The PDK used here is IHP SG13G2 with a modified .lib file: the timing, capacitance and power values were changed, while the .lef, .gds and wire RC files are unchanged. All results below are for the modified .lib, and differ from what the original PDK gives.

### src/rtl/nested_loop_counter.sv
// Multi-dimensional nested loop counter for feature-map scans. Dim 0 is innermost.
// Each dim wraps at its own latched runtime target; targets and continuous mode are latched on start.
module nested_loop_counter #(
  parameter int unsigned NUM_DIMS = 3,
  parameter int unsigned CNT_W    = 16
) (
  input  logic                      clk,
  input  logic                      rst_n,
  input  logic                      i_start,
  input  logic                      i_clear,
  input  logic                      i_step,
  input  logic                      i_cont,
  input  logic [NUM_DIMS*CNT_W-1:0] i_target,
  output logic [NUM_DIMS*CNT_W-1:0] o_count,
  output logic [NUM_DIMS-1:0]       o_wrap,
  output logic                      o_last,
  output logic                      o_busy,
  output logic                      o_done
);

  localparam logic [0:0] ST_IDLE = 1'b0;
  localparam logic [0:0] ST_RUN  = 1'b1;

  logic [0:0]                r_state;
  logic [NUM_DIMS*CNT_W-1:0] r_target;
  logic [NUM_DIMS*CNT_W-1:0] r_count;
  logic                      r_cont;
  logic                      r_done;

  logic [NUM_DIMS*CNT_W-1:0] w_max;
  logic [NUM_DIMS*CNT_W-1:0] w_count_nxt;
  logic [NUM_DIMS-1:0]       w_at_max;
  logic                      w_busy;
  logic                      w_step_ok;
  logic                      w_carry;
  logic                      w_final;

  assign w_busy    = (r_state == ST_RUN);
  assign w_step_ok = i_step & w_busy;

  // Ripple carry from the innermost dim outward; a zero target behaves as a target of one.
  always_comb begin
    w_max       = '0;
    w_at_max    = '0;
    w_count_nxt = r_count;
    o_wrap      = '0;
    w_carry     = w_step_ok;
    for (int k = 0; k < NUM_DIMS; k++) begin
      w_max[k*CNT_W +: CNT_W] = (r_target[k*CNT_W +: CNT_W] == '0) ? '0 :
                                r_target[k*CNT_W +: CNT_W] - CNT_W'(1);
      w_at_max[k] = (r_count[k*CNT_W +: CNT_W] == w_max[k*CNT_W +: CNT_W]);
      if (w_carry) begin
        w_count_nxt[k*CNT_W +: CNT_W] = w_at_max[k] ? '0 :
                                        r_count[k*CNT_W +: CNT_W] + CNT_W'(1);
      end
      o_wrap[k] = w_carry & w_at_max[k];
      w_carry   = w_carry & w_at_max[k];
    end
    w_final = w_carry;
  end

  assign o_last  = w_busy & (&w_at_max);
  assign o_count = r_count;
  assign o_busy  = w_busy;
  assign o_done  = r_done;

  always_ff @(posedge clk or negedge rst_n) begin
    if (!rst_n) begin
      r_state  <= ST_IDLE;
      r_target <= '0;
      r_count  <= '0;
      r_cont   <= 1'b0;
      r_done   <= 1'b0;
    end else begin
      r_done <= 1'b0;
      if (i_clear) begin
        r_state <= ST_IDLE;
        r_count <= '0;
      end else if (i_start && (r_state == ST_IDLE)) begin
        r_state  <= ST_RUN;
        r_target <= i_target;
        r_cont   <= i_cont;
        r_count  <= '0;
      end else if (w_step_ok) begin
        r_count <= w_count_nxt;
        if (w_final) begin
          r_done <= 1'b1;
          if (!r_cont) begin
            r_state <= ST_IDLE;
          end
        end
      end
    end
  end

endmodule
### config.mk
export PLATFORM = ihp-sg13g2
export DESIGN_NAME = nested_loop_counter
export DESIGN_NICKNAME = d
export VERILOG_FILES = /design/src/rtl/nested_loop_counter.sv
export SDC_FILE = /design/constraint.sdc
export NUM_CORES = 1
export LEC_CHECK = 0
export BUFFER_PORTS_ARGS = -buffer_cell sg13g2_buf_2
export CAP_MARGIN = 10
export CORE_MARGIN = 20
export CORE_UTILIZATION = 30
export DETAILED_ROUTE_END_ITERATION = 6
export LIB_FILES = /design/modified/sg13g2_stdcell_typ_1p20V_25C.lib
export PLACE_DENSITY_LB_ADDON = 0.25
export SETUP_SLACK_MARGIN = 0.15
export SYNTH_ARGS = -nofsm -noshare
export SYNTH_HDL_FRONTEND = slang
export SYNTH_SLANG_ARGS = --single-unit
### constraint.sdc
create_clock -name clk -period 7.5 [get_ports clk]
set_clock_uncertainty 0.2 [all_clocks]
set_input_delay 1.5 -clock clk [delete_from_list [all_inputs] [get_ports clk]]
set_output_delay 1.5 -clock clk [all_outputs]
set_load 0.05 [all_outputs]
### ihp-sg13g2_excerpts/config.mk
# From ihp-sg13g2/config.mk (excerpt)
# The design's config.mk overrides what is set with ?=.
export DONT_USE_CELLS += \
sg13g2_lgcp_1 \
sg13g2_sighold \
sg13g2_slgcp_1 \
sg13g2_dfrbp_2
export IO_PLACER_V ?= Metal2
export IO_PLACER_H ?= Metal3
export CORE_MARGIN ?= 17.5
export PLACE_DENSITY ?= 0.65
export MIN_ROUTING_LAYER    ?= Metal2
export MAX_ROUTING_LAYER    ?= Metal5
### ihp-sg13g2_excerpts/tech.lef
# From ihp-sg13g2/lef/sg13g2_tech.lef (excerpt)
LAYER Metal1
  TYPE ROUTING ;
  DIRECTION HORIZONTAL ;
  PITCH 0.42 ;
  WIDTH 0.16 ;
END Metal1
LAYER Metal2
  TYPE ROUTING ;
  DIRECTION VERTICAL ;
  PITCH 0.48 ;
  WIDTH 0.20 ;
END Metal2
LAYER Metal3
  TYPE ROUTING ;
  DIRECTION HORIZONTAL ;
  PITCH 0.42 ;
  WIDTH 0.20 ;
END Metal3
LAYER Metal4
  TYPE ROUTING ;
  DIRECTION VERTICAL ;
  PITCH 0.48 ;
  WIDTH 0.20 ;
END Metal4
LAYER Metal5
  TYPE ROUTING ;
  DIRECTION HORIZONTAL ;
  PITCH 0.42 ;
  WIDTH 0.20 ;
END Metal5
# From ihp-sg13g2/lef/sg13g2_stdcell.lef (excerpt)
SITE CoreSite
  CLASS CORE ;
  SIZE 0.48 BY 3.78 ;
END CoreSite
### ihp-sg13g2_excerpts/setRC.tcl
# From ihp-sg13g2/setRC.tcl (excerpt)
# Resistance in kohm and capacitance in pF, per um of wire. Final timing uses extracted values instead.
set_layer_rc -layer Metal2 -resistance 2.53519E-03 -capacitance 1.69121E-04
set_layer_rc -layer Metal3 -resistance 1.54329E-03 -capacitance 1.82832E-04
set_layer_rc -layer Metal4 -resistance 6.31424E-04 -capacitance 1.66454E-04
set_layer_rc -layer Metal5 -resistance 6.84051E-04 -capacitance 8.57431E-05
set_wire_rc -signal -resistance 2.07259E-03 -capacitance 1.73072E-04
set_wire_rc -clock -resistance 2.48603E-03 -capacitance 1.44812E-04
### ihp-sg13g2_excerpts/modified/cells.lib
/* modified .lib (not the original values) */
/* An excerpt, not the whole library; the values are the modified ones that the flow read. It holds,
   for a selection of cell families, the type with the most total area after synthesis of run 1.
   Some cells of the worst setup path after synthesis of run 1 are included. Some of that path's
   arcs have their delay table, with only the index points near the path's slews and loads. Of an
   arc's conditions, only those that set its delay on the path are kept. Further tables are
   examples, with their first few index points only. Other cells, attributes and tables are omitted.
   */
/* /design/modified/sg13g2_stdcell_typ_1p20V_25C.lib (modified) */
library (sg13g2_stdcell_typ_1p20V_25C) {
  delay_model : table_lookup;
  capacitive_load_unit (1,pf);
  leakage_power_unit : "1pW";
  time_unit : "1ns";
  voltage_unit : "1V";
  input_threshold_pct_fall : 50;
  input_threshold_pct_rise : 50;
  nom_voltage : 1.2;
  output_threshold_pct_fall : 50;
  output_threshold_pct_rise : 50;
  slew_lower_threshold_pct_fall : 20;
  slew_lower_threshold_pct_rise : 20;
  slew_upper_threshold_pct_fall : 80;
  slew_upper_threshold_pct_rise : 80;
  power_lut_template (POWER_7x7ds1) {
    variable_1 : input_transition_time;
    variable_2 : total_output_net_capacitance;
  }
  lu_table_template (TIMING_DELAY_7x7ds1) {
    variable_1 : input_net_transition;
    variable_2 : total_output_net_capacitance;
  }
  power_lut_template (passive_POWER_7x1ds1) {
    variable_1 : input_transition_time;
  }
  cell (sg13g2_a21oi_1) {
    area : 9.072;
    cell_leakage_power : 177.439;
    pin (Y) {
      direction : "output";
      function : "!((A1*A2)+B1)";
    }
    pin (A1) {
      direction : "input";
      capacitance : 0.00358656;
    }
    pin (A2) {
      direction : "input";
      capacitance : 0.00362889;
    }
    pin (B1) {
      direction : "input";
      capacitance : 0.00342517;
    }
  }
  cell (sg13g2_a221oi_1) {
    area : 14.5152;
    pin (Y) {
      direction : "output";
      function : "!((A1*A2)+(B1*B2)+C1)";
      timing () {
        related_pin : "C1";
        timing_sense : negative_unate;
        timing_type : combinational;
        when : "(!A1 * !A2 * B1 * !B2)";
        cell_rise (TIMING_DELAY_7x7ds1) {
          index_1 ("0.0186, 0.0966");
          index_2 ("0.001, 0.0234");
          values ( \
            "0.0511017, 0.191423", \
            "0.0749561, 0.218551" \
          );
        }
      }
    }
    pin (A1) {
      direction : "input";
      capacitance : 0.00353019;
    }
    pin (A2) {
      direction : "input";
      capacitance : 0.00357294;
    }
    pin (B1) {
      direction : "input";
      capacitance : 0.00348019;
    }
    pin (B2) {
      direction : "input";
      capacitance : 0.0035945;
    }
    pin (C1) {
      direction : "input";
      capacitance : 0.00339852;
    }
  }
  cell (sg13g2_and2_1) {
    area : 9.072;
    cell_leakage_power : 310.999;
    pin (X) {
      direction : "output";
      function : "(A*B)";
      timing () {
        related_pin : "A";
        timing_sense : positive_unate;
        timing_type : combinational;
        cell_rise (TIMING_DELAY_7x7ds1) {
          index_1 ("0.0186, 0.0966, 0.174");
          index_2 ("0.001, 0.0234, 0.039");
          values ( \
            "0.0987833, 0.201272, 0.26639", \
            "0.146746, 0.250685, 0.315689", \
            "0.17822, 0.283391, 0.348732" \
          );
        }
      }
    }
    pin (A) {
      direction : "input";
      capacitance : 0.00211032;
    }
    pin (B) {
      direction : "input";
      capacitance : 0.00210498;
    }
  }
  cell (sg13g2_buf_1) {
    area : 7.2576;
    cell_leakage_power : 182.023;
    pin (X) {
      direction : "output";
      function : "A";
      timing () {
        related_pin : "A";
        timing_sense : positive_unate;
        timing_type : combinational;
        cell_rise (TIMING_DELAY_7x7ds1) {
          index_1 ("0.0186, 0.0966, 0.174");
          index_2 ("0.0234, 0.039, 0.0648, 0.108");
          values ( \
            "0.118774, 0.163658, 0.237744, 0.361498", \
            "0.153705, 0.198661, 0.272631, 0.396575", \
            "0.175902, 0.220773, 0.294867, 0.418646" \
          );
        }
      }
    }
    pin (A) {
      direction : "input";
      capacitance : 0.00219549;
    }
  }
  cell (sg13g2_buf_2) {
    area : 9.072;
    pin (X) {
      direction : "output";
      function : "A";
      timing () {
        related_pin : "A";
        timing_sense : positive_unate;
        timing_type : combinational;
        cell_rise (TIMING_DELAY_7x7ds1) {
          index_1 ("0.0186, 0.0966, 0.174");
          index_2 ("0.001, 0.0468, 0.078");
          values ( \
            "0.0577503, 0.129988, 0.175066", \
            "0.0963137, 0.169665, 0.214693", \
            "0.121265, 0.196142, 0.241239" \
          );
        }
      }
    }
    pin (A) {
      direction : "input";
      capacitance : 0.00254068;
    }
  }
  cell (sg13g2_dfrbpq_1) {
    area : 48.9888;
    cell_leakage_power : 643.25;
    pin (Q) {
      direction : "output";
      function : "IQ";
      timing () {
        related_pin : "CLK";
        timing_sense : non_unate;
        timing_type : rising_edge;
        cell_rise (TIMING_DELAY_7x7ds1) {
          index_1 ("0.0186, 0.0966, 0.174");
          index_2 ("0.001, 0.0234, 0.039");
          values ( \
            "0.215711, 0.305747, 0.365523", \
            "0.267559, 0.358389, 0.418325", \
            "0.302982, 0.393645, 0.453566" \
          );
        }
      }
    }
    pin (CLK) {
      direction : "input";
      capacitance : 0.00268659;
      internal_power () {
        rise_power (passive_POWER_7x1ds1) {
          index_1 ("0.0186, 0.0966, 0.174");
          values ( \
            "0.0131457, 0.012686, 0.0127174" \
          );
        }
      }
    }
    pin (D) {
      direction : "input";
      capacitance : 0.00137703;
    }
    pin (RESET_B) {
      direction : "input";
      capacitance : 0.00493406;
    }
    ff (IQ,IQN) {
      clear : "RESET_B'";
      clocked_on : "CLK";
      next_state : "D";
    }
  }
  cell (sg13g2_inv_1) {
    area : 5.4432;
    cell_leakage_power : 146.167;
    pin (Y) {
      direction : "output";
      function : "!(A)";
      timing () {
        related_pin : "A";
        timing_sense : negative_unate;
        timing_type : combinational;
        cell_rise (TIMING_DELAY_7x7ds1) {
          index_1 ("0.0186, 0.0966, 0.174");
          index_2 ("0.001, 0.0234, 0.039");
          values ( \
            "0.0222099, 0.0916887, 0.138388", \
            "0.0430201, 0.137569, 0.186129", \
            "0.053416, 0.173912, 0.228136" \
          );
        }
      }
    }
    pin (A) {
      direction : "input";
      capacitance : 0.00295347;
    }
  }
  cell (sg13g2_mux2_1) {
    area : 18.144;
    cell_leakage_power : 554.263;
    pin (X) {
      direction : "output";
      function : "(!S*A0)+(S*A1)";
      timing () {
        related_pin : "A0";
        timing_sense : positive_unate;
        timing_type : combinational;
        cell_rise (TIMING_DELAY_7x7ds1) {
          index_1 ("0.0186, 0.0966, 0.174");
          index_2 ("0.001, 0.0234");
          values ( \
            "0.122865, 0.232691", \
            "0.178094, 0.288438", \
            "0.215678, 0.327411" \
          );
        }
      }
      internal_power () {
        related_pin : "S";
        rise_power (POWER_7x7ds1) {
          index_1 ("0.0186, 0.0966");
          index_2 ("0.001, 0.0234");
          values ( \
            "0.0106198, 0.0110651", \
            "0.010513, 0.0109357" \
          );
        }
      }
    }
    pin (A0) {
      direction : "input";
      capacitance : 0.0030308;
    }
    pin (A1) {
      direction : "input";
      capacitance : 0.00314422;
    }
    pin (S) {
      direction : "input";
      capacitance : 0.00550484;
    }
  }
  cell (sg13g2_nand2_1) {
    area : 7.2576;
    cell_leakage_power : 107.244;
    pin (Y) {
      direction : "output";
      function : "!(A*B)";
      timing () {
        related_pin : "B";
        timing_sense : negative_unate;
        timing_type : combinational;
        cell_fall (TIMING_DELAY_7x7ds1) {
          index_1 ("0.0186, 0.0966");
          index_2 ("0.001, 0.0234");
          values ( \
            "0.0364633, 0.133302", \
            "0.0620822, 0.171662" \
          );
        }
      }
    }
    pin (A) {
      direction : "input";
      capacitance : 0.00236646;
    }
    pin (B) {
      direction : "input";
      capacitance : 0.00244206;
    }
  }
  cell (sg13g2_nand3b_1) {
    area : 12.7008;
    pin (Y) {
      direction : "output";
      function : "!(!A_N*B*C)";
      timing () {
        related_pin : "C";
        timing_sense : negative_unate;
        timing_type : combinational;
        cell_fall (TIMING_DELAY_7x7ds1) {
          index_1 ("0.0186, 0.0966");
          index_2 ("0.001, 0.0234");
          values ( \
            "0.0626441, 0.204163", \
            "0.0886306, 0.236029" \
          );
        }
      }
    }
    pin (A_N) {
      direction : "input";
      capacitance : 0.0018225;
    }
    pin (B) {
      direction : "input";
      capacitance : 0.00243793;
    }
    pin (C) {
      direction : "input";
      capacitance : 0.00245167;
    }
  }
  cell (sg13g2_nor2_1) {
    area : 7.2576;
    cell_leakage_power : 140.141;
    pin (Y) {
      direction : "output";
      function : "!(A+B)";
    }
    pin (A) {
      direction : "input";
      capacitance : 0.00237173;
    }
    pin (B) {
      direction : "input";
      capacitance : 0.00227687;
    }
  }
  cell (sg13g2_nor3_2) {
    area : 16.3296;
    pin (Y) {
      direction : "output";
      function : "!(A+B+C)";
      timing () {
        related_pin : "B";
        timing_sense : negative_unate;
        timing_type : combinational;
        cell_rise (TIMING_DELAY_7x7ds1) {
          index_1 ("0.0186, 0.0966, 0.174");
          index_2 ("0.001, 0.0468");
          values ( \
            "0.0627566, 0.261313", \
            "0.0865663, 0.289533", \
            "0.100691, 0.314935" \
          );
        }
      }
    }
    pin (A) {
      direction : "input";
      capacitance : 0.00449256;
    }
    pin (B) {
      direction : "input";
      capacitance : 0.0044864;
    }
    pin (C) {
      direction : "input";
      capacitance : 0.00434604;
    }
  }
  cell (sg13g2_o21ai_1) {
    area : 9.072;
    cell_leakage_power : 277.342;
    pin (Y) {
      direction : "output";
      function : "!((A1+A2)*B1)";
      timing () {
        related_pin : "A1";
        timing_sense : negative_unate;
        timing_type : combinational;
        cell_rise (TIMING_DELAY_7x7ds1) {
          index_1 ("0.0186, 0.0966, 0.174");
          index_2 ("0.001, 0.0234, 0.039");
          values ( \
            "0.0782046, 0.261644, 0.387251", \
            "0.111558, 0.299557, 0.425496", \
            "0.133244, 0.332005, 0.458405" \
          );
        }
      }
      internal_power () {
        related_pin : "B1";
        rise_power (POWER_7x7ds1) {
          index_1 ("0.0186, 0.0966");
          index_2 ("0.001, 0.0234");
          values ( \
            "0.00148448, 0.00193465", \
            "0.00135005, 0.00172776" \
          );
        }
      }
    }
    pin (A1) {
      direction : "input";
      capacitance : 0.0030344;
    }
    pin (A2) {
      direction : "input";
      capacitance : 0.00300654;
    }
    pin (B1) {
      direction : "input";
      capacitance : 0.00288867;
    }
  }
  cell (sg13g2_or4_1) {
    area : 14.5152;
    cell_leakage_power : 234.566;
    pin (X) {
      direction : "output";
      function : "(A+B+C+D)";
      timing () {
        related_pin : "A";
        timing_sense : positive_unate;
        timing_type : combinational;
        cell_rise (TIMING_DELAY_7x7ds1) {
          index_1 ("0.0186, 0.0966, 0.174");
          index_2 ("0.001, 0.0234");
          values ( \
            "0.0655235, 0.133075", \
            "0.107311, 0.174714", \
            "0.136187, 0.204788" \
          );
        }
      }
    }
    pin (A) {
      direction : "input";
      capacitance : 0.00245846;
    }
    pin (B) {
      direction : "input";
      capacitance : 0.00237229;
    }
    pin (C) {
      direction : "input";
      capacitance : 0.00234117;
    }
    pin (D) {
      direction : "input";
      capacitance : 0.00226318;
    }
  }
  cell (sg13g2_xnor2_1) {
    area : 14.5152;
    cell_leakage_power : 444.069;
    pin (Y) {
      direction : "output";
      function : "!(A^B)";
      timing () {
        related_pin : "A";
        timing_sense : non_unate;
        timing_type : combinational;
        cell_rise (TIMING_DELAY_7x7ds1) {
          index_1 ("0.0186, 0.0966");
          index_2 ("0.001, 0.0234");
          values ( \
            "0.0745227, 0.255389", \
            "0.112255, 0.299459" \
          );
        }
      }
    }
    pin (A) {
      direction : "input";
      capacitance : 0.004385;
    }
    pin (B) {
      direction : "input";
      capacitance : 0.00396888;
    }
  }
}
Results with the modified .lib:
Word level (Yosys, flattened, before mapping)
Index checks and enable logic that the tools add are counted.

word-level totals
  bits of input ports = 54
  bits in registers = 99

cells by class
  equal/unequal tests = 4
  reductions and logical operators = 13
  bitwise operators = 7
  muxes and demuxes = 20
  add/sub/neg operators = 6

operators by type and width
  kind                                                number
  2-to-1 mux 48 bit                                   3
  2-to-1 mux 16 bit                                   8
  adder 16 x 1 -> 16 bit, second input constant       3
  == test 16 bit                                      3
  zero test 16 bit                                    3
  subtractor 16 x 1 -> 16 bit, second input constant  3
  nonzero test 3 bit                                  4
  2-to-1 mux 1 bit                                    9
  AND reduction 2 bit                                 3
  AND reduction 3 bit                                 2
  bitwise AND 1 bit                                   5
  != test 3 x 2 -> 1 bit, second input constant       1
  NOT 1 bit                                           2
  logical AND 1 bit                                   1

Logic depth before layout (Yosys ltp)
Gate-level depths: netlist of run 1.

  depth in word-level cells = 10
  depth in mapped cells = 15
  gate-level depth less buffers = 9

Worst setup path after synthesis of run 1
No wires, ideal clock.

  path kind = input to output
  from = input port i_step
  to = output port o_wrap[2]
  cell stages on the path = 8
  required time = 5.800 ns
  path buffers = 2
  path slack = 3.277 ns
  arrival = 2.523 ns
  path through = nand2_1 > a221oi_1 > nor2b_1 > nand3b_1 > nor3_2 > and2_1 > buf_2 > buf_1

on the way
  word-level cells in the longest chain between the ends = 4

RTL lines
  item                            line  text
  start, declared                 11    input logic i_step,
  bitwise AND 1 bit               39    assign w_step_ok = i_step & w_busy;
  bitwise AND 1 bit (2 in a row)  57    w_carry = w_carry & w_at_max[k];
  bitwise AND 1 bit               --
  end, declared                   15    output logic [NUM_DIMS-1:0] o_wrap,

Every way passes these cells.

Worst setup path after layout of run 1
  from = register r_target[36]
  to = output port o_last

on the way
  word-level cells in the longest chain between the ends = 5
  elaborated cells on any way between the ends = 6
  those cells by class = add/sub (1); eq/ne (1); mux (1); bitwise (1); reduce/logical (2)

RTL lines
  item                                                             line    text
  start, declared                                                  25      logic [NUM_DIMS*CNT_W-1:0] r_target;
  start signal, assigned                                           81      r_target <= i_target;
  subtractor 16 x 1 -> 16 bit or zero test 16 bit (tied branches)  50, 49
  2-to-1 mux 16 bit (*)                                            49      w_max[k*CNT_W +: CNT_W] = (r_target[k*CNT_W +: CNT_W] == '0) ? '0 :
  == test 16 bit (*)                                               51      w_at_max[k] = (r_count[k*CNT_W +: CNT_W] == w_max[k*CNT_W +: CNT_W]);
  AND reduction 3 bit (*)                                          62      assign o_last = w_busy & (&w_at_max);
  bitwise AND 1 bit (*)                                            62
  end, declared                                                    16      output logic o_last,

Mark *: on every way between the ends. The rest lies on a longest branch, timed or not.

Cells and area after synthesis of run 1, for the excerpt's cell types
cells by type
  cell              number  total area (um^2)
  dfrbpq_1          99      4849.9
  mux2_1            47      852.8
  o21ai_1           86      780.2
  nor2_1            76      551.6
  nand2_1           62      450.0
  buf_1             60      435.5
  xnor2_1           30      435.5
  a21oi_1           36      326.6
  or4_1             18      261.3
  and2_1            28      254.0
  inv_1             35      190.5
  a221oi_1          13      188.7
  buf_2             20      181.4
  nand3b_1          6       76.2
  nor3_2            1       16.3
  other types (16)  260     2987.9
  total             877     12838.3

Cell delays on the worst setup path before layout of run 1
No wires, ideal clock.

launch
  path kind = input to output
  arrival at the input port = 1.5000 ns

arc by arc
  cell      pins    edges       input transition (ns)  load (pF)  cell delay (ns)
  nand2_1   B->Y    rise->fall  0.0000                 0.0080     0.0596
  a221oi_1  C1->Y   fall->rise  0.0695                 0.0018     0.0717
  nor2b_1   B_N->Y  rise->rise  0.0779                 0.0051     0.1178
  nand3b_1  C->Y    rise->fall  0.0641                 0.0095     0.1325
  nor3_2    B->Y    fall->rise  0.1193                 0.0203     0.1778
  and2_1    A->X    rise->rise  0.1628                 0.0026     0.1811
  buf_2     A->X    rise->rise  0.0448                 0.0079     0.0817
  buf_1     A->X    rise->rise  0.0303                 0.0500     0.2005

end of the path
  arrival = 2.5228 ns
  required time = 5.8000 ns
  path slack = 3.2772 ns

Results with the modified .lib:
==> key figures, run 1 <==
Floorplan
  – Die W: 246.9 um
  – Core area: about 42000 um^2
  – I/O pins: 108
  – Die height: between 200 and 250 um
  – Tap cells: 0
  – Initial Utilization: a little under a third
  – Die footprint: ~61000 um^2
  – Floorplan row count: 54

STA
  – Unrepaired setup endpoints after global routing: no
  – Fmax: ~200 MHz
  – Setup TNS: 0 ns
  – Final Slew Violations: 0
  – Final setup vio count: 0
  – Pins over their fanout limit: 1
  – Hold Vio Cnt, Final: 0
  – Fin crit share: 65.63%
  – Tmin final: approximately 4.9 ns
  – Slew headroom: ~77%
  – Worst-Margin Slew: around 0.57 ns

Clock network
  – Post-CTS setup buffer count: 0
  – H-tree Lvls: 4
  – Reg clk slew, reported paths: 0.03 ns
  – Cts hold-fix bufs: 0
  – Post-cts resize count: 0
  – Skew-Pair Late Insertion Delay: 0.31 ns
  – CTS Root Cell: buf_8
  – CTS sink cnt: 99
  – Clock buffer depth: 2
  – Total CTS buffers: 17
  – CTS tree: built

Synthesis
  – Post-synth top area share: 37.78%
  – Synth Register Bits: 99
  – Post-synth top cells: dfrbpq_1, o21ai_1, nor2_1
  – Mapped Area: 12840 um^2
  – Distinct cell type count after synthesis: 31
  – Synth area leader: dfrbpq_1
  – Most frequent cell after synthesis: dfrbpq_1
  – Syn_area_per_cell: between 10 and 15 um^2
  – Synth area leaders: dfrbpq_1, mux2_1, o21ai_1, nor2_1, nand2_1
  – Syn_nets: ~930
  – Mapped Cells: 877
  – Seq/Total Area, Yosys: 37.78%
  – Syn. warnings: 1
  – Dominant synthesized flop cell: dfrbpq_1

Critical path
  – Required @ worst endpoint: between 5 and 6 ns
  – Worst R2R Start: r_target[16]
  – R2R setup slack: a little over 4 ns
  – Peak fanout along the critical path: 8
  – Setup crit end kind: output pin
  – Worst r2r dst: o_count[36]
  – CP Class: flop to output pin
  – Worst setup SP type: flop
  – Worst reg-to-reg path cell count: 12
  – CP Data Arrival Time: ~3.2 ns

Routing
  – Detail Route Antenna Nets: 0
  – Vias: approximately 6400
  – DRC Markers: 0
  – Routed length per instance: 30.43 um
  – Routed Wire Length: around 30000 um
  – Initial detailed-routing violation count: ~260
  – Vias/cell: between 6 and 7
  – DRT Pass-1 Iters: 4

Power
  – Net Switching: approximately 0.32 mW
  – Int Pwr: ~1.4 mW
  – VDD IR max: ~1.1 mV
  – Pwr dens: 122.3 nW/um^2
  – Leakage power: around 2400 nW
  – Combinational fraction of design power: 11.7%
  – Sw Ratio: 18.34%
  – Part of the power in registers: between 50 and 60%
  – Total design power: between 1.5 and 2 mW
  – Clock Power Share: 33.0%

Global routing
  – Pin count of the biggest net entering global routing: 17
  – Gr usage total: around 6.5%
  – Total grt overflow: 0
  – First-pass GRT wire length: approximately 46000 um
  – Number of global-route vias before repair: around 6800
  – Initial antenna violation count: 0

Worst hold path
  – Min-Delay Path Depth: 2
  – Worst Hold Path EP: o_busy
  – Worst min path class: flop to flop
  – Min-delay src: r_cont

Final layout
  – Share of cells above drive strength 1: roughly an eighth
  – Nets: 1029
  – Layout area overhead: 10.88%
  – N_diodes: 0
  – Multi-input logic area: between 6000 and 7000 um^2
  – Register Area: between 4000 and 5000 um^2
  – Filler Cells Inserted: ~2800

Run status
  – Status: finished, violations left
  – Failing checks: fanout limit

Run
  – Max_cap viols: 0

Placement
  – Hpwl dp: about 24000 um
  – IO Port Bufs: 107
  – GP Congestion: ~0.52
## cell usage in the layout, fill, tap and decap left out, drive strengths merged, types with 30 or more instances in the layout
cell type	Yosys	routed
a21oi	36	36
nand2	62	62
dfrbpq	99	99
mux2	47	47
buf	95	191
nor4	36	36
nor2	76	76
xnor2	30	30
o21ai	86	86
inv	35	48
## sequential cells by signal, summed over array words and instances, names as in the netlist
signal	count
o_done	1
r_cont	1
r_target	48
o_busy	1
o_count	48
## layout make-up
type	instances	area share (%)
flip-flops and latches	99	34.07
clock inverters	13	0.4971
repair buffers	174	10.23
multi-input cells	648	48.60
clock buffers	17	5.264
inverters	35	1.338
## cells by family (layout without fill, tap and decap cells)
group	count (synthesis)	after routing	share of synthesized area [%]
XOR/XNOR	54	54	6.105
buffers and inverters	130	239	8.338
flip-flops	99	99	37.78
AO/OA/AOI/OAI	159	159	12.31
multiplexers	47	47	6.642
AND/OR/NAND/NOR	388	388	28.83
## worst max-delay path by stage
stage / startpoint / end / slack (ns)
2_1_floorplan: i_step / o_wrap[2] / 3.28
3_3_place_gp: i_step / o_wrap[2] / 3.00
3_5_place_dp: r_target[36] / o_last / 2.92
4_1_cts: r_target[36] / o_last / 2.54
5_1_grt: r_target[36] / o_last / 2.30
6_report: r_target[36] / o_last / 2.58
## power groups by stage
stage | combinational [mW] | sequential [mW] | clock, mW
6_report | 0.203 | 0.964 | 0.574
5_1_grt | 0.226 | 0.971 | 0.599
4_1_cts | 0.204 | 0.964 | 0.580
3_5_place_dp | 0.202 | 0.972 | 0
3_3_place_gp | 0.203 | 0.971 | 0
2_1_floorplan | 0.185 | 0.942 | 0
## worst max-delay path, stage by stage, from the launching register on
cell	delay, ns
dfrbpq_1	0.30
or3_1	0.25
nor4_1	0.32
mux2_1	0.37
or4_1	0.22
a21oi_1	0.07
nand4_1	0.32
nor2_1	0.45
and4_1	0.41
buf_2	0.19
## per-stage QoR
step | setup slack [ns] | utilization (%) | area, um^2 | instances | hold slack (ns)
final | 2.578 | 33.79 | 14240 | 986 | 0.2178
after global routing | 2.296 | 33.79 | 14240 | 986 | 0.2474
after CTS | 2.542 | 33.79 | 14240 | 986 | 0.2227
after detailed placement | 2.915 | 31.84 | 13420 | 956 | 0.2077
after global placement | 3.002 | 31.84 | 13420 | 956 | 0.2151
after floorplan | 3.277 | - | 12840 | 877 | 0.1676
## metal layers
metal	vias up	part of all wire [%]	routed length, um	global-route usage [%]
Metal4	0	1.4	435	0.02139
Metal1	3336	-	-	-
Metal3	82	48	14450	11.31
Metal5	-	0	0	0
Metal2	2972	50	15120	15.11
Note: power is estimated with default switching activity, not from simulation.
==> run 2, diff against run 1 <==
ABC_AREA = 1   (was unset)
clock period = 4.6 ns   (was 7.5 ns; I/O delays follow)
Results with the modified .lib:
==> run 2 against run 1 <==
Effect of this change:
- sequential cell count did not move
- critical endpoint is now o_wrap[2]
- count of clock-buffer cells in the layout did not move
- synthesized area fell by 6.9%
- worst hold slack got worse by 0.012 ns
- non-clock buffer count fell by 6
- the flow still finishes with violations (fanout limit)
- combinational power rose by 93%
- via count fell by 7.3%
- worst setup slack got worse by 1.9 ns
- total power rose by 66%
==> key figures, run 2 <==
Synthesis
  – Post-synth top cells: nand2_1, nor2_1, dfrbpq_1
  – Post-synth top area share: between 40% and 50%
  – Syn. warnings: 1
  – Mapped Cells: ~900
  – Syn_nets: 957
  – Synth area leaders: dfrbpq_1, nand2_1, nor2_1, nand3_1, xnor2_1
  – Distinct cell type count after synthesis: 30
  – Seq/Total Area, Yosys: 40.56%
  – Dominant synthesized flop cell: dfrbpq_1
  – Mapped Area: approximately 12000 um^2
  – Syn_area_per_cell: 13.24 um^2
  – Synth Register Bits: 99
  – Most frequent cell after synthesis: nand2_1
  – Synth area leader: dfrbpq_1

Floorplan
  – Floorplan row count: 52
  – Initial Utilization: roughly 30%
  – Die W: 239.7 um
  – Die height: 239.7 um
  – Tap cells: 0
  – Core area: 39150 um^2
  – Die footprint: about 57000 um^2
  – I/O pins: 108

Final layout
  – N_diodes: 0
  – Finished Layout Cells: about 1100
  – Filler Cells Inserted: between 2000 and 3000
  – Register Area: 4850 um^2
  – Multi-input logic area: 6115 um^2
  – Layout area overhead: 14.76%
  – Leading cell type in the layout, fill and taps excluded: nand2_1
  – Most frequent cells in the layout: nand2_1, nor2_1, buf_2, inv_1, dfrbpq_1
  – Util after Layout: between 30% and 40%
  – Nets: ~1100
  – Share of cells above drive strength 1: between 10% and 20%

Global routing
  – First-pass GRT wire length: approximately 41000 um
  – Initial antenna violation count: 0
  – Total grt overflow: 0
  – Gr usage total: between 6 and 7%
  – Pin count of the biggest net entering global routing: 17
  – Number of global-route vias before repair: 6178

Placement
  – Hpwl dp: around 22000 um
  – Inst Count DP: a little over 1000
  – GP Congestion: approximately 0.51
  – IO Port Bufs: between 100 and 150

Clock network
  – Post-CTS setup buffer count: 0
  – Reg clk slew, reported paths: approximately 0.03 ns
  – Cts hold-fix bufs: 0
  – Post-cts resize count: 0
  – Total CTS buffers: 17
  – Clock buffer depth: 2
  – CTS tree: built
  – H-tree Lvls: 4
  – CTS Root Cell: buf_8
  – Skew-Pair Late Insertion Delay: roughly 0.31 ns
  – CTS sink cnt: 99

Critical path
  – Worst setup SP type: flop
  – Required @ worst endpoint: ~3.5 ns
  – Setup crit end kind: output pin
  – CP Class: flop to output pin
  – CP Data Arrival Time: 2.84 ns
  – Peak fanout along the critical path: 8

Routing
  – DRC Markers: 0
  – Wl on Metal2: between 10000 and 15000 um
  – Detail Route Metal3 WL: around 12000 um
  – Initial detailed-routing violation count: ~220
  – Detail Route Antenna Nets: 0
  – Vias/cell: between 5 and 6
  – DRT Pass-1 Iters: 4
  – Vias: between 5000 and 6000
  – Routed length per instance: roughly 25 um
  – Routed length on Metal4: about 640 um
  – Routed Wire Length: 26490 um

STA
  – Hold Vio Cnt, Final: 0
  – Fmax: approximately 250 MHz
  – Setup TNS: 0 ns
  – Tmin final: between 3 and 4 ns
  – Hold slack: about 0.21 ns
  – Slew headroom: around 73%
  – Unrepaired setup endpoints after global routing: no
  – Fin crit share: 86.14%
  – Final setup vio count: 0
  – Pins over their fanout limit: 1
  – Final Slew Violations: 0
  – Worst-Margin Slew: 0.6784 ns

Run status
  – Failing checks: fanout limit
  – Status: finished, violations left

Worst hold path
  – Worst min path class: flop to flop

Run
  – Max_cap viols: 0

Power
  – Pwr dens: between 200 and 250 nW/um^2
  – VDD IR max: roughly 2.6 mV
  – Leakage power: 2151 nW
==> run 2: cell types whose count changed after synthesis, sizes merged, moves of 31 or more <==
cell / delta
buf: -52
inv: +60
mux2: -31
nand2: +114
nand3: +53
nor2: +59
nor3: +32
o21ai: -53
==> run 2: final timing paths <==
check	startpoint	end	slack [ns]	cells after the start
worst max-delay path	r_target[1]	o_wrap[2]	0.64	18
worst min-delay path	r_cont	r_cont	0.21	2
worst max register to register	r_target[17]	o_count[36]	1.45	20
worst min register to register	r_cont	r_cont	0.21	2
max in group asynchronous	rst_n	r_target[17]	2.48	5
min in group asynchronous	rst_n	r_target[47]	0.71	1
==> run 2: stage by stage <==
| step | instance area (um^2) | setup slack, ns | power [mW] |
|---|---|---|---|
| detailed placement | 12900 | 0.8897 | 1.985 |
| global route | 13720 | 0.2272 | 3.010 |
| floorplan | 11960 | 1.196 | 1.859 |
| CTS | 13720 | 0.5377 | 2.916 |
| global placement | 12900 | 0.8938 | 1.985 |
| finish | 13720 | 0.6376 | 2.892 |
==> run 2: cell type report <==
class / instances / area share [%]
Clock buffer: 17 / 5.460
Clock inverter: 13 / 0.5156
Inverter: 95 / 3.808
Multi-Input combinational cell: 666 / 44.55
Sequential cell: 99 / 35.34
Timing Repair Buffer: 168 / 10.33
==> run 2: routing by layer <==
metal / vias to the layer above / part of all wire (%) / GRT usage, %
Metal1: 3305 / - / -
Metal2: 2550 / 53 / 14.92
Metal3: 65 / 45 / 10.24
Metal4: 2 / 2.4 / 0
Metal5: - / 0.011 / 0
==> run 2: cell families after synthesis <==
| family | Yosys count | share of synthesized area, % |
|---|---|---|
| XOR/XNOR | 45 | 5.462 |
| multiplexers | 16 | 2.428 |
| AO/OA/AOI/OAI | 66 | 5.113 |
| flip-flops | 99 | 40.56 |
| AND/OR/NAND/NOR | 539 | 38.13 |
| buffers and inverters | 138 | 8.314 |
==> run 2: power by group <==
group	switching [mW]	internal [mW]
Sequential	0.0541	1.52
Combinational	0.224	0.167
Clock	0.273	0.649
Total	0.550	2.34
==> run 2: critical path: stages, from the launching register on <==
cell	delay [ns]
dfrbpq_1	0.27
nor2_2	0.11
nand4_1	0.19
nor3_2	0.20
nand3_1	0.16
buf_1	0.17
buf_1	0.15
nand3_1	0.05
nand2_1	0.06
nor2_1	0.08
nand2_1	0.06
nor2_1	0.06
nand2_1	0.05
nor2_1	0.13
nand2_2	0.11
nor2b_2	0.22
inv_4	0.09
nor3_2	0.16
buf_2	0.21
==> run 3, diff against run 2 <==
CORE_ASPECT_RATIO = 0.75   (was unset)
Results with the modified .lib:
==> run 3 against run 2 <==
Effect of this change:
- the run still ends with fanout limit unresolved
- first-iteration DRC count shrank 5.0%
- sequential power is essentially flat
- non-clock buffer count grew 4
- register-to-register slack gained 0.05 ns
- combinational power is essentially flat
- clock power grew 0.7%
- via count shrank 0.12%
- final area grew 0.25%
- final cell count grew 0.38%
- critical path depth is the same
- fmax is essentially flat
- critical path type unchanged
- largest cell class unchanged
- largest power group unchanged
==> key figures, run 3 (synthesis gave the netlist of run 2 again) <==
Run status
  – Status: finished, violations left
  – Failing checks: fanout limit

Critical path
  – Worst R2R Start: r_target[0]
  – Worst reg-to-reg path cell count: 19
  – Worst setup SP type: flop
  – Required @ worst endpoint: ~3.5 ns
  – CP Class: flop to output pin
  – Peak fanout along the critical path: 8
  – Setup crit end kind: output pin
  – Worst r2r dst: o_count[34]
  – R2R setup slack: 1.50 ns
  – CP Data Arrival Time: 2.84 ns

Clock network
  – CTS sink cnt: 99
  – CTS Root Cell: buf_8
  – Skew-Pair Late Insertion Delay: about 0.32 ns
  – Clock buffer depth: 2
  – H-tree Lvls: 4
  – Total CTS buffers: 17
  – Cts hold-fix bufs: 0
  – CTS tree: built
  – Post-cts resize count: 0
  – Reg clk slew, reported paths: ~0.030 ns

Final layout
  – Leading cell type in the layout, fill and taps excluded: nand2_1
  – Register Area: ~4800 um^2
  – Filler Cells Inserted: between 2000 and 3000
  – Multi-input logic area: 6115 um^2
  – Share of cells above drive strength 1: ~16%
  – Most frequent cells in the layout: nand2_1, nor2_1, buf_2, inv_1, dfrbpq_1
  – Layout area overhead: 15.05%
  – Util after Layout: roughly a third
  – Nets: ~1100
  – N_diodes: 0

Worst hold path
  – Worst min path class: flop to flop
  – Min-delay src: r_target[4]
  – Worst Hold Path EP: r_target[4]
  – Min-Delay Path Depth: 2

Power
  – Leakage power: approximately 2100 nW
  – VDD IR max: between 3 and 4 mV
  – Total design power: slightly below 3 mW
  – Pwr dens: between 200 and 250 nW/um^2

Routing
  – Routed Wire Length: around 27000 um
  – DRC Markers: 0
  – Initial detailed-routing violation count: around 210
  – DRT Pass-1 Iters: 4
  – Detail Route Antenna Nets: 0
  – Vias: 5915
  – Vias/cell: between 5 and 6
  – Routed length per instance: 25.40 um

Placement
  – IO Port Bufs: ~110
  – Hpwl dp: between 20000 and 25000 um
  – Dpl ws: 0.7316 ns
  – GP Congestion: a little over 0.5

Global routing
  – Pin count of the biggest net entering global routing: 17
  – Number of global-route vias before repair: 6149
  – Initial antenna violation count: 0
  – Gr usage total: roughly 6.2%
  – Total grt overflow: 0
  – First-pass GRT wire length: approximately 41000 um

STA
  – Unrepaired setup endpoints after global routing: no
  – Fin crit share: 86.10%
  – Final setup vio count: 0
  – Fmax: ~250 MHz
  – Setup slack after layout: 0.6394 ns
  – Hold Vio Cnt, Final: 0
  – Pins over their fanout limit: 1
  – Worst-Margin Slew: slightly above 0.5 ns
  – Setup TNS: 0 ns
  – Slew headroom: 79.82%
  – Hold slack: between 0.2 and 0.25 ns
  – Tmin final: roughly 4.0 ns
  – Final Slew Violations: 0

Floorplan
  – I/O pins: 108
  – Core area: about 39000 um^2
  – Die footprint: ~58000 um^2
  – Initial Utilization: a little under a third
  – Floorplan row count: 45
  – Die W: 270.5 um
  – Tap cells: 0
  – Die height: 212.9 um

Run
  – Max_cap viols: 0
-- run 3: cell types whose count changed in the layout (fill, tap and decap cells not counted) --
cell | before | now
buf_1 | 59 | 60
buf_2 | 109 | 112
-- run 3: final cells by class --
type	instances	area share (%)
Clock buffer	17	5.446
Clock inverter	13	0.5143
Inverter	95	3.798
Multi-Input combinational cell	666	44.44
Sequential cell	99	35.25
Timing Repair Buffer	172	10.55
-- run 3: worst max path at each step --
stage | start | to | slack, ns | depth (start not counted)
floorplan | r_target[16] | o_last | 1.20 | 15
global placement | r_target[0] | o_wrap[2] | 0.74 | 18
detailed placement | r_target[0] | o_wrap[2] | 0.73 | 18
CTS | r_target[1] | o_wrap[2] | 0.36 | 18
global route | r_target[0] | o_wrap[2] | 0.29 | 18
finish | r_target[0] | o_wrap[2] | 0.64 | 18
-- run 3: repair_timing --
item,4_1_cts,5_1_grt
setup buffers,0,4
hold endpoints to repair,0,0
setup endpoints to repair,0,2
-- run 3: per-stage QoR --
step | instances | area, um^2
2_1_floorplan | 903 | 11960
3_3_place_gp | 1028 | 12910
3_5_place_dp | 1028 | 12910
4_1_cts | 1058 | 13730
5_1_grt | 1062 | 13760
6_report | 1062 | 13760
-- run 3: where the power goes --
part / switching, mW / internal [mW] / total, mW
clock: 0.277 / 0.650 / 0.929
sequential: 0.0553 / 1.52 / 1.58
combinational: 0.227 / 0.167 / 0.394
-- run 3: worst max-delay path: stages, from the launching register on --
cell and delay [ns]:
dfrbpq_1 0.28, nor2_2 0.10, nand4_1 0.21, nor3_2 0.21, nand3_1 0.25, buf_1 0.18, buf_1 0.16, nand2_1 0.06
nand2b_1 0.06, nand2_1 0.04, nand2_1 0.06, nor3_1 0.08, nand2_1 0.07, nor2_1 0.12, nand2_2 0.10, nor2b_2 0.11
inv_4 0.07, nor3_2 0.15, buf_2 0.20
-- run 3: per-layer routing --
layer | GRT usage, % | routed length, um | vias to the layer above
Metal3 | 11.35 | 13300 | 40
Metal5 | 0 | 0 | -
Metal4 | 0 | 130 | 0
Metal2 | 13.63 | 13540 | 2566
Metal1 | - | - | 3309
